File: src/rtl/psimd_addsub.sv
// psimd_addsub: packed-SIMD signed add/subtract with optional per-lane saturation.
//
// Two-stage valid/ready pipeline. Stage 1 captures the operands and the
// per-beat controls; stage 2 holds the per-lane result, the overflow flags
// and the output valid bit. A single advance enable moves both stages
// together, so bubbles travel down the pipe exactly like data.
//
// Ports
//   clk         : clock, all state changes on the rising edge
//   rst         : synchronous active-high reset
//   in_valid    : operand beat present
//   in_ready    : block accepts a beat this cycle
//   a, b        : operands, lane i at bits [i*LANE_W +: LANE_W]
//   op_sub      : 0 = A+B, 1 = A-B (per lane), sampled with the beat
//   sat_en      : 1 = saturate overflowing lanes, 0 = wrap, sampled with the beat
//   out_valid   : result beat present
//   out_ready   : downstream accepts the result
//   result      : per-lane result
//   ovf         : per-lane overflow flags of the current result beat
//   sticky_ovf  : per-lane OR of ovf over all delivered beats since reset/clear
//   clr_sticky  : clears sticky_ovf (a simultaneous delivered overflow wins)
module psimd_addsub #(
    parameter int LANE_W = 4,
    parameter int LANES  = 4
) (
    input  logic                     clk,
    input  logic                     rst,
    input  logic                     in_valid,
    output logic                     in_ready,
    input  logic [LANE_W*LANES-1:0]  a,
    input  logic [LANE_W*LANES-1:0]  b,
    input  logic                     op_sub,
    input  logic                     sat_en,
    output logic                     out_valid,
    input  logic                     out_ready,
    output logic [LANE_W*LANES-1:0]  result,
    output logic [LANES-1:0]         ovf,
    output logic [LANES-1:0]         sticky_ovf,
    input  logic                     clr_sticky
);

    localparam int W = LANE_W * LANES;

    // Stage 1 registers
    logic             s1_valid_reg;
    logic [W-1:0]     s1_a_reg;
    logic [W-1:0]     s1_b_reg;
    logic             s1_sub_reg;
    logic             s1_sat_reg;

    // Stage 2 registers
    logic             out_valid_reg;
    logic [W-1:0]     result_reg;
    logic [LANES-1:0] ovf_reg;
    logic [LANES-1:0] sticky_reg;

    // Combinational lane results computed from stage 1
    logic [W-1:0]     result_next;
    logic [LANES-1:0] ovf_next;

    logic adv;
    logic delivered;

    // Both stages advance together whenever the output slot is free or drains.
    assign adv       = !out_valid_reg || out_ready;
    assign delivered = out_valid_reg && out_ready;

    generate
        for (genvar gi = 0; gi < LANES; gi++) begin : g_lane
            logic [LANE_W-1:0] lane_a;
            logic [LANE_W-1:0] lane_b;
            logic [LANE_W-1:0] lane_raw;
            logic [LANE_W-1:0] lane_sat;
            logic              lane_ovf;
            logic              sign_a;
            logic              sign_b;
            logic              sign_r;

            assign lane_a   = s1_a_reg[gi*LANE_W +: LANE_W];
            assign lane_b   = s1_b_reg[gi*LANE_W +: LANE_W];
            assign lane_raw = s1_sub_reg ? (lane_a - lane_b) : (lane_a + lane_b);

            assign sign_a = lane_a[LANE_W-1];
            assign sign_b = lane_b[LANE_W-1];
            assign sign_r = lane_raw[LANE_W-1];

            // Add overflows only for like signs, subtract only for unlike signs;
            // in both cases the wrapped result has flipped away from A's sign.
            assign lane_ovf = (s1_sub_reg ? (sign_a != sign_b) : (sign_a == sign_b))
                              && (sign_r != sign_a);

            // Overflow always moves away from A's sign, so A picks the rail.
            assign lane_sat = sign_a ? {1'b1, {(LANE_W-1){1'b0}}}
                                     : {1'b0, {(LANE_W-1){1'b1}}};

            assign result_next[gi*LANE_W +: LANE_W] = (s1_sat_reg && lane_ovf) ? lane_sat
                                                                              : lane_raw;
            assign ovf_next[gi] = lane_ovf;
        end
    endgenerate

    always_ff @(posedge clk) begin
        if (rst) begin
            s1_valid_reg  <= 1'b0;
            s1_a_reg      <= '0;
            s1_b_reg      <= '0;
            s1_sub_reg    <= 1'b0;
            s1_sat_reg    <= 1'b0;
            out_valid_reg <= 1'b0;
            result_reg    <= '0;
            ovf_reg       <= '0;
        end else if (adv) begin
            s1_valid_reg  <= in_valid;
            s1_a_reg      <= a;
            s1_b_reg      <= b;
            s1_sub_reg    <= op_sub;
            s1_sat_reg    <= sat_en;
            out_valid_reg <= s1_valid_reg;
            // Bubbles leave a clean zero result rather than stale lane data.
            result_reg    <= s1_valid_reg ? result_next : '0;
            ovf_reg       <= s1_valid_reg ? ovf_next : '0;
        end
    end

    always_ff @(posedge clk) begin
        if (rst) begin
            sticky_reg <= '0;
        end else if (clr_sticky) begin
            // Per lane: a flag set by a beat delivered this cycle survives the clear.
            sticky_reg <= delivered ? ovf_reg : '0;
        end else if (delivered) begin
            sticky_reg <= sticky_reg | ovf_reg;
        end
    end

    assign in_ready   = adv;
    assign out_valid  = out_valid_reg;
    assign result     = result_reg;
    assign ovf        = ovf_reg;
    assign sticky_ovf = sticky_reg;

endmodule

File: config.mk
export PLATFORM = asap7
export DESIGN_NAME = psimd_addsub
export DESIGN_NICKNAME = d
export VERILOG_FILES = /design/src/rtl/psimd_addsub.sv
export SDC_FILE = /design/constraint.sdc
export NUM_CORES = 1
export LEC_CHECK = 0
export ABC_AREA = 1
export BUFFER_PORTS_ARGS = -buffer_cell BUFx4_ASAP7_75t_R
export CORE_MARGIN = 1.2
export CORE_UTILIZATION = 30
export CORNER = TC
export CTS_CLUSTER_DIAMETER = 10
export DETAILED_ROUTE_END_ITERATION = 10
export GPL_ROUTABILITY_DRIVEN = 0
export PLACE_DENSITY = 0.5
export SLEW_MARGIN = 0
export SYNTH_ARGS = -nofsm -noshare
export SYNTH_HDL_FRONTEND = slang
export SYNTH_SLANG_ARGS = --single-unit
File: constraint.sdc
# times in ps, capacitances in fF
create_clock -name clk -period 510 [get_ports clk]
set_input_delay 25.5 -clock clk [delete_from_list [all_inputs] [get_ports clk]]
set_output_delay 25.5 -clock clk [all_outputs]
set_load 2 [all_outputs]
==> results of run 1 <==
[worst min-delay path, delay by kind of cell]
| family | cells | cell delay (ps) |
|---|---|---|
| buffers and inverters | 1 | 21 |
| AO/OA/AOI/OAI | 2 | 38 |
[synthesized netlist by cell type]
cell / number
INVx1: 61
DFFHQNx1: 60
NAND2x1: 57
OA21x2: 55
AOI21x1: 32
OAI21x1: 24
XOR2x2: 19
BUFx2: 16
OA211x2: 12
NOR2x1: 9
AND2x2: 8
FAx1: 8
AO32x1: 4
AOI211x1: 4
OR2x2: 4
XNOR2x2: 4
AO21x2: 3
AO21x1: 1
BUFx12f: 1
BUFx3: 1
BUFx5: 1
INVx2: 1
INVx6: 1
XOR2x1: 1
[cell type report]
| cell class | instances | area (sq um) | share of cell area |
|---|---|---|---|
| multi-input cells | 245 | 27.4 | 0.457 |
| inverters | 63 | 2.84 | 0.0474 |
| well taps | 92 | 2.68 | 0.0447 |
| flip-flops and latches | 60 | 17.5 | 0.292 |
| clock buffers | 16 | 1.74 | 0.0289 |
| repair buffers | 81 | 7.83 | 0.130 |
[final timing paths]
check             depth (start not counted)      endpoint  slack [ps]        from
setup / recovery                         14     result[0]         128  s1_sub_reg
hold / removal                            3  s1_a_reg[10]           9       a[10]
setup reg to reg                         14     result[0]         128  s1_sub_reg
hold reg to reg                           3    result[10]          70  result[10]
[power breakdown]
part	internal (mW)	leakage, nW	switching [mW]
clock	0.0590	2.10	0.0479
combinational	0.0597	35.8	0.0615
sequential	0.149	13.5	0.00667
[metal layers]
metal | global-route usage | vias up | share of wire
M7 | 0 | - | 0
M6 | 0 | 0 | 0
M5 | 0.0255 | 0 | 0.048
M4 | 0.0221 | 38 | 0.067
M3 | 0.0816 | 96 | 0.40
M2 | 0.125 | 1705 | 0.49
M1 | - | 1370 | -
[logic make-up after synthesis]
logic type      share of synthesized area
compound gates                      0.306
xor+xnor                           0.0782
fa+ha+maj                          0.0331
buf+inv                            0.0906
flops                               0.354
simple gates                        0.138
[stage by stage]
stage,utilization,power (mW)
floorplan,-,0.262
global placement,0.362,0.281
detailed placement,0.362,0.282
CTS,0.379,0.388
global route,0.379,0.399
finish,0.379,0.384
[repair_timing]
action,4_1_cts,5_1_grt
setup buffers,0,0
hold endpoints to repair,28,0
hold buffers,13,0
==> flow_metrics.py, run 1 <==
metrics = {
    "place": {
        "dp_hpwl_um": 709,
        "place_ws_ps": 125,
        "io_buffer_count": 64,
        "dp_cells": 528,
        "place_area_sq_um": 57.3,
    },
    "cts": {
        "cts-resized-gates": 0,
        "clock_path_buffers": 2,
        "cts_buffers": 9,
        "clk_latency_ps": 61,
        "cts.sinks": 60,
        "cts-htree-levels": 3,
        "cts_tree": "built",
        "cts_root_buf": "BUFx4",
        "path_clk_slew_ps": 20,
    },
    "hold_path": {
        "hp-class": "in -> reg",
    },
    "floorplan": {
        "die_w_um": 15.2,
        "die-height_um": 15.2,
        "die-area_sq_um": 232,
        "std_cell_rows": 46,
        "initial_utilization": 0.312,
        "core-area_sq_um": 158,
        "ios": 65,
    },
    "power": {
        "power.density_mw_per_mm2": 6390,
        "leakage_nw": 51.4,
        "ir_drop_mv": 1.41,
    },
    "sta": {
        "period_needed_ps": 382,
        "hold_violations": 0,
        "fin_ws_ps": 128,
        "rsz0062_at_grt": "false",
        "tns_ps": 0,
        "skew_ps": 3.39,
        "hold_ws_ps": 8.82,
        "setup_violations": 0,
        "slew_violations": 0,
        "tightestPinTransition_ps": 199,
        "max_freq_mhz": 2620,
        "slew_headroom": 0.379,
        "post-route-period-util": 0.749,
    },
    "critical_path": {
        "arrival_ps": 428,
        "cp.required_ps": 556,
        "worstSetupEndpointType": "flop",
        "path_class": "reg -> reg",
        "crit_chain": "INVx6 > AOI21x1 > OAI21x1 > OA21x2 > FAx1 > INVx1 > FAx1 > XOR2x2 > INVx1 > NAND2x1 > AO21x1 > OAI21x1 > NAND2x1 > AOI21x1",
        "cpLargestDelayFamily": "compound AO/OA/AOI/OAI gates",
        "slowest_stage": "DFFHQNx1",
        "worstPathMaxFanout": 9,
        "start_kind": "flop",
        "slowest_delay_ps": 70,
        "critPathBufInv": 3,
    },
    "yosys": {
        "syn_area_per_cell_sq_um": 0.128,
        "syn_inst": 387,
        "synth_top_cell_area_share": 0.354,
        "synth_top_area_cell": "DFFHQNx1",
        "synth_cell_types": 24,
        "syn_nets": 434,
        "ys_seq_area_frac": 0.354,
        "synth_seq_cells": 60,
        "synthTopCellsByArea": "DFFHQNx1 35%, OA21x2 11%, NAND2x1 10%",
        "synth_warnings": 1,
        "netlist_area_sq_um": 49.4,
    },
    "cells_and_area": {
        "diodes": 0,
        "fillers": 825,
        "synthToLayoutAreaGrowth_pct": 21.5,
        "postLayoutCellArea_sq_um": 60.0,
        "stdcell_count": 557,
        "final_nets": 507,
        "final_common_cell": "BUFx4",
        "drive_above_1_share": 0.439,
        "layout_common_cells": "73 x BUFx4, 61 x INVx1, 60 x DFFHQNx1",
    },
    "route": {
        "vias": 3209,
        "postRouteAntennaNets": 0,
        "routedWlPerCell_um": 1.62,
        "viasPerCell": 5.76,
        "detail_route.iter0.violations": 75,
        "dr.pass1.iters": 3,
        "wl_m2_um": 440,
        "routed_wirelength_um": 905,
        "drc": 0,
        "m4_length_um": 61,
        "wl_m3_um": 359,
    },
    "global_route": {
        "grt_max_degree": 69,
        "grt_pass1_wl_um": 1500,
        "gr-total-overflow": 0,
        "grt_pass1_vias": 3110,
        "grt.total_usage": 0.0512,
    },
    "job": {
        "maxCapViolCount": 0,
    },
    "run_status": {
        "status": "completed",
    },
}
(Power assumes the default switching activity.)
==> run 2, diff against run 1 <==
- PLACE_DENSITY: 0.5 -> 0.51
- clock period: 510 -> 340 ps (I/O delays scaled with it)
==> run 2 against run 1 <==
  * Highest routed layer unchanged
  * Critical endpoint is now result[1]
  * Design area increased by 6.7%
  * Setup slack got worse by 150 ps
  * The run now ends with negative hold slack, negative setup slack unresolved
  * Power rose by 55%
==> flow_metrics.py, run 2 (same netlist as run 1, synthesis figures left out) <==
metrics = {
    "critical_path": {
        "path_class": "reg -> reg",
        "crit_chain": "INVx8 > AOI21x1 > OAI21x1 > OA21x2 > FAx1 > INVx1 > FAx1 > XOR2x2 > INVx2 > NAND2x1 > AOI211x1 > AOI21x1 > NAND2x1 > AOI21x1",
        "r2r_end": "result[1]",
        "r2r_slack_ps": -22,
        "slowest_stage": "DFFHQNx2",
        "worstPathMaxFanout": 7,
        "arrival_ps": 408,
        "crit_path_frequent_cell": "AOI21x1",
        "cp-endpoint": "result[1]",
        "cp.required_ps": 387,
        "worstSetupEndpointType": "flop",
        "rr_startpoint": "s1_sub_reg",
        "reg2regPathDepth": 14,
        "crit_path_start": "s1_sub_reg",
        "slowest_delay_ps": 78,
        "start_kind": "flop",
    },
    "sta": {
        "tightestPinTransition_ps": 149,
        "setup_violations": 20,
        "max_freq_mhz": 2770,
        "hold_ws_ps": -10.8,
        "slew_violations": 0,
        "slew_headroom": 0.534,
        "period_needed_ps": 362,
        "hold_violations": 16,
        "rsz0062_at_grt": "true",
        "skew_ps": 3.65,
        "fin_ws_ps": -21.5,
        "post-route-period-util": 1.06,
    },
    "place": {
        "dp_cells": 550,
        "place_ws_ps": -37.8,
        "dp_hpwl_um": 712,
        "io_buffer_count": 64,
    },
    "power": {
        "p_seq_frac": 0.390,
        "p_int_uw": 416,
        "leakage_nw": 56.8,
        "power_uw": 594,
        "pwr-share-clk": 0.277,
        "netSwitchingPower_uw": 178,
        "p_sw_frac": 0.300,
        "power.density_mw_per_mm2": 9280,
        "combPwrFrac": 0.332,
        "ir_drop_mv": 1.80,
    },
    "run_status": {
        "violations": "negative hold slack, negative setup slack",
        "status": "finished with violations",
    },
    "cts": {
        "cts_tree": "built",
        "cts_root_buf": "BUFx4",
        "clk_latency_ps": 62,
        "cts_buffers": 9,
        "cts-htree-levels": 3,
        "clock_path_buffers": 2,
        "cts.sinks": 60,
        "ctsHoldBuffers": 35,
        "path_clk_slew_ps": 20,
    },
    "global_route": {
        "grt_util_m2": 0.129,
        "use_m3": 0.0852,
        "grt_pass1_vias": 3305,
        "grt_max_degree": 69,
        "grt-busiest-layer": "M2",
        "gr-total-overflow": 0,
        "grt_pass1_wl_um": 1530,
        "grt.total_usage": 0.0523,
        "use_m4": 0.0185,
    },
    "floorplan": {
        "ios": 65,
        "die-height_um": 15.2,
        "std_cell_rows": 46,
        "die_w_um": 15.2,
        "die-area_sq_um": 232,
        "core-area_sq_um": 158,
        "initial_utilization": 0.312,
    },
    "cells_and_area": {
        "final_nets": 552,
        "stdcell_count": 600,
        "final_common_cell": "BUFx4",
        "synthToLayoutAreaGrowth_pct": 29.6,
        "layout_common_cells": "73 x BUFx4, 59 x DFFHQNx1, 57 x INVx1, 57 x NAND2x1, 55 x OA21x2",
        "diodes": 0,
        "drive_above_1_share": 0.498,
        "final_core_util": 0.404,
    },
    "route": {
        "postRouteAntennaNets": 0,
        "dr.pass1.iters": 3,
        "detail_route.iter0.violations": 58,
        "vias": 3334,
        "viasPerCell": 5.56,
        "routedWlPerCell_um": 1.53,
        "routed_wirelength_um": 918,
        "drc": 0,
    },
    "job": {
        "maxCapViolCount": 0,
    },
    "hold_path": {
        "hp-class": "in -> reg",
    },
}
## run 2: cell count changes in the layout (fill, tap and decap cells not counted)
cell and delta:
BUFx2 +19, AO21x1 -1, INVx8 +1, BUFx3 +18, INVx6 -1, AO21x2 +1
INVx1 -4, INVx2 +4, BUFx10 +1, DFFHQNx1 -1, DFFHQNx2 +1, BUFx6f +5
## run 2: power by group through the flow
stage / registers, mW / logic [mW] / clock network [mW]
3_5_place_dp: 0.240 / 0.193 / 0
6_report: 0.232 / 0.198 / 0.165
3_3_place_gp: 0.240 / 0.192 / 0
4_1_cts: 0.232 / 0.200 / 0.168
5_1_grt: 0.233 / 0.209 / 0.176
2_1_floorplan: 0.240 / 0.153 / 0
## run 2: per-layer routing
layer	vias to the layer above	routed length [um]	share of wire
M1	1459	-	-
M2	1741	448	0.49
M3	95	371	0.40
M4	39	53	0.058
M5	0	44	0.048
M6	0	0	0
M7	-	0	0
## run 2: timing repair
action / CTS / global route
setup endpoints to repair: 20 / 20
endpoints found under the hold margin: 51 / 16
resized for setup: 3 / 0
pin swaps: 18 / 7
setup buffers: 1 / 0
## run 2: how the worst min path moves through the flow
stage | startpoint | endpoint | cells after the start
after floorplan | a[0] | s1_a_reg[0] | 1
after global placement | rst | result[15] | 2
after detailed placement | rst | result[8] | 2
after CTS | rst | result[8] | 2
after global routing | rst | result[8] | 2
final | rst | result[8] | 2
## run 2: final cells by class
| class | count | area (sq um) |
|---|---|---|
| Fill cell | 830 | 94.3 |
| Multi-Input combinational cell | 245 | 27.4 |
| Sequential cell | 60 | 17.5 |
| Timing Repair Buffer | 126 | 11.7 |
| Inverter | 63 | 2.93 |
| Tap cell | 92 | 2.68 |
| Clock buffer | 14 | 1.72 |
## run 2: stage by stage
step | area (sq um) | TNS, ps
2_1_floorplan | 49.5 | -892
3_3_place_gp | 59.6 | -596
3_5_place_dp | 59.6 | -664
4_1_cts | 64.0 | -368
5_1_grt | 64.0 | -635
6_report | 64.0 | -311
## run 2: critical path, delay by kind of cell, from the launching register on
kind / cells / cell delay [ps]
flip-flops: 1 / 78
buffers and inverters: 3 / 45
XOR/XNOR: 1 / 42
AND/OR/NAND/NOR: 2 / 31
adder cells (fa/ha/maj): 2 / 38
AO/OA/AOI/OAI: 6 / 112
==> run 3, diff against run 2 <==
- PLACE_DENSITY: 0.51 -> 0.57
==> run 3 against run 2 <==
  * The flow still finishes with violations (negative hold slack, negative setup slack)
  * Fmax up 0.65%
  * Clock power up 17%
  * Critical path depth up 1
  * Clock skew up 0.11 ps
  * Design area up 0.64%
  * Core utilization up 0.26 points
  * Register-to-register slack better by 2 ps
  * Via count up 1.7%
  * Count of clock-buffer cells in the layout up 1
  * Combinational power about the same
  * Setup slack better by 2.3 ps
  * Non-clock buffer count unchanged
  * Critical endpoint is now result[10]
  * Highest routed layer unchanged
==> flow_metrics.py, run 3 (same netlist as run 1, synthesis figures left out) <==
metrics = {
    "run_status": {
        "status": "finished with violations",
        "violations": "negative hold slack, negative setup slack",
    },
    "floorplan": {
        "die-height_um": 15.2,
        "core-area_sq_um": 158,
        "die-area_sq_um": 232,
        "ios": 65,
        "die_w_um": 15.2,
        "std_cell_rows": 46,
        "initial_utilization": 0.312,
    },
    "critical_path": {
        "critPathBufInv": 4,
        "cp.required_ps": 388,
        "cpLargestDelayFamily": "compound AO/OA/AOI/OAI gates",
        "slowest_delay_ps": 60,
        "rr_startpoint": "s1_sub_reg",
        "slowest_stage": "DFFHQNx1",
        "cp_num_cells": 15,
        "path_class": "reg -> reg",
        "reg2regPathDepth": 15,
        "start_kind": "flop",
        "crit_path_start": "s1_sub_reg",
        "r2r_slack_ps": -19,
        "crit_chain": "BUFx6f > INVx8 > AOI21x1 > OAI21x1 > OA21x2 > FAx1 > INVx1 > FAx1 > XOR2x2 > INVx2 > NAND2x1 > AO21x2 > OAI21x1 > NAND2x1 > AOI21x1",
        "worstPathMaxFanout": 7,
        "arrival_ps": 408,
        "worstSetupEndpointType": "flop",
    },
    "place": {
        "dp_cells": 549,
        "io_buffer_count": 64,
        "dp_hpwl_um": 707,
        "place_ws_ps": -36.6,
        "place_area_sq_um": 59.5,
    },
    "power": {
        "netSwitchingPower_uw": 184,
        "power.density_mw_per_mm2": 9660,
        "ir_drop_mv": 2.38,
        "p_seq_frac": 0.370,
        "combPwrFrac": 0.319,
        "p_sw_frac": 0.295,
        "leakage_nw": 57.3,
        "p_int_uw": 439,
        "power_uw": 623,
        "pwr-share-clk": 0.311,
    },
    "cells_and_area": {
        "layout_common_cells": "73 x BUFx4, 60 x DFFHQNx1, 57 x INVx1, 57 x NAND2x1, 55 x OA21x2",
        "final_nets": 552,
        "drive_above_1_share": 0.498,
        "stdcell_count": 602,
        "fillers": 805,
        "diodes": 0,
        "synthToLayoutAreaGrowth_pct": 30.4,
        "final_common_cell": "BUFx4",
        "postLayoutCellArea_sq_um": 64.4,
    },
    "route": {
        "drc": 0,
        "detail_route.iter0.violations": 56,
        "routedWlPerCell_um": 1.50,
        "dr.pass1.iters": 2,
        "postRouteAntennaNets": 0,
        "routed_wirelength_um": 905,
        "viasPerCell": 5.63,
        "vias": 3392,
    },
    "sta": {
        "tns_ps": -321,
        "fin_ws_ps": -19.2,
        "period_needed_ps": 359,
        "post-route-period-util": 1.06,
        "skew_ps": 3.75,
        "slew_violations": 0,
        "max_freq_mhz": 2780,
        "hold_ws_ps": -12.2,
        "hold_violations": 16,
        "setup_violations": 20,
        "tightestPinTransition_ps": 139,
        "slew_headroom": 0.567,
        "rsz0062_at_grt": "true",
    },
    "cts": {
        "cts_tree": "built",
        "cts.sinks": 60,
        "clk_latency_ps": 62,
        "cts-resized-gates": 0,
        "cts_root_buf": "BUFx4",
        "cts-htree-levels": 3,
        "ctsHoldBuffers": 35,
        "cts_buffers": 9,
        "path_clk_slew_ps": 21,
        "clock_path_buffers": 2,
    },
    "hold_path": {
        "hp-class": "in -> reg",
        "hold_depth": 2,
        "min-delay-start": "rst",
    },
    "global_route": {
        "grt_pass1_vias": 3369,
        "grt_pass1_wl_um": 1530,
        "grt.total_usage": 0.0519,
        "grt_max_degree": 69,
        "gr-total-overflow": 0,
    },
    "job": {
        "maxCapViolCount": 0,
    },
}
[run 3: changes by cell type in the layout (fill, tap and decap cells not counted)]
cell      change
DFFHQNx2      -1
BUFx10        -1
INVx3         +1
BUFx24        +1
DFFHQNx1      +1
BUFx4f        +1
[run 3: path summary, 6_finish.rpt]
path                      to
setup reg to reg  result[10]
setup / recovery  result[10]
hold / removal     result[9]
hold reg to reg    result[4]
[run 3: layout make-up]
type | instances | area, sq um | share of cell area
multi-input cells | 245 | 27.4 | 0.426
flip-flops and latches | 60 | 17.5 | 0.272
repair buffers | 126 | 11.7 | 0.182
inverters | 63 | 2.93 | 0.0455
well taps | 92 | 2.68 | 0.0416
clock buffers | 15 | 2.07 | 0.0321
clock inverters | 1 | 0.0729 | 0.00113
[run 3: per-layer routing]
metal / global-route usage / wire [um]
M3: 0.0885 / 386
M2: 0.123 / 418
M7: 0 / 0
M4: 0.0181 / 54
M6: 0 / 0
M5: 0.0262 / 46
[run 3: metrics by stage]
stage	utilization	hold slack, ps
after detailed placement	0.376	56.6
final	0.407	-12.2
after CTS	0.407	-13.8
after global placement	0.376	56.2
after global routing	0.407	-15.5
after floorplan	-	36.4
[run 3: repair_timing]
action,in CTS,in global routing
setup buffers,2,0
hold endpoints to repair,51,16
pin swaps,19,1
setup endpoints to repair,20,20
gates cloned,0,0
[run 3: power groups by stage]
stage / registers (mW) / clock network [mW] / logic, mW
2_1_floorplan: 0.240 / 0 / 0.153
3_3_place_gp: 0.239 / 0 / 0.191
3_5_place_dp: 0.239 / 0 / 0.193
4_1_cts: 0.231 / 0.196 / 0.201
5_1_grt: 0.231 / 0.204 / 0.210
6_report: 0.230 / 0.193 / 0.199
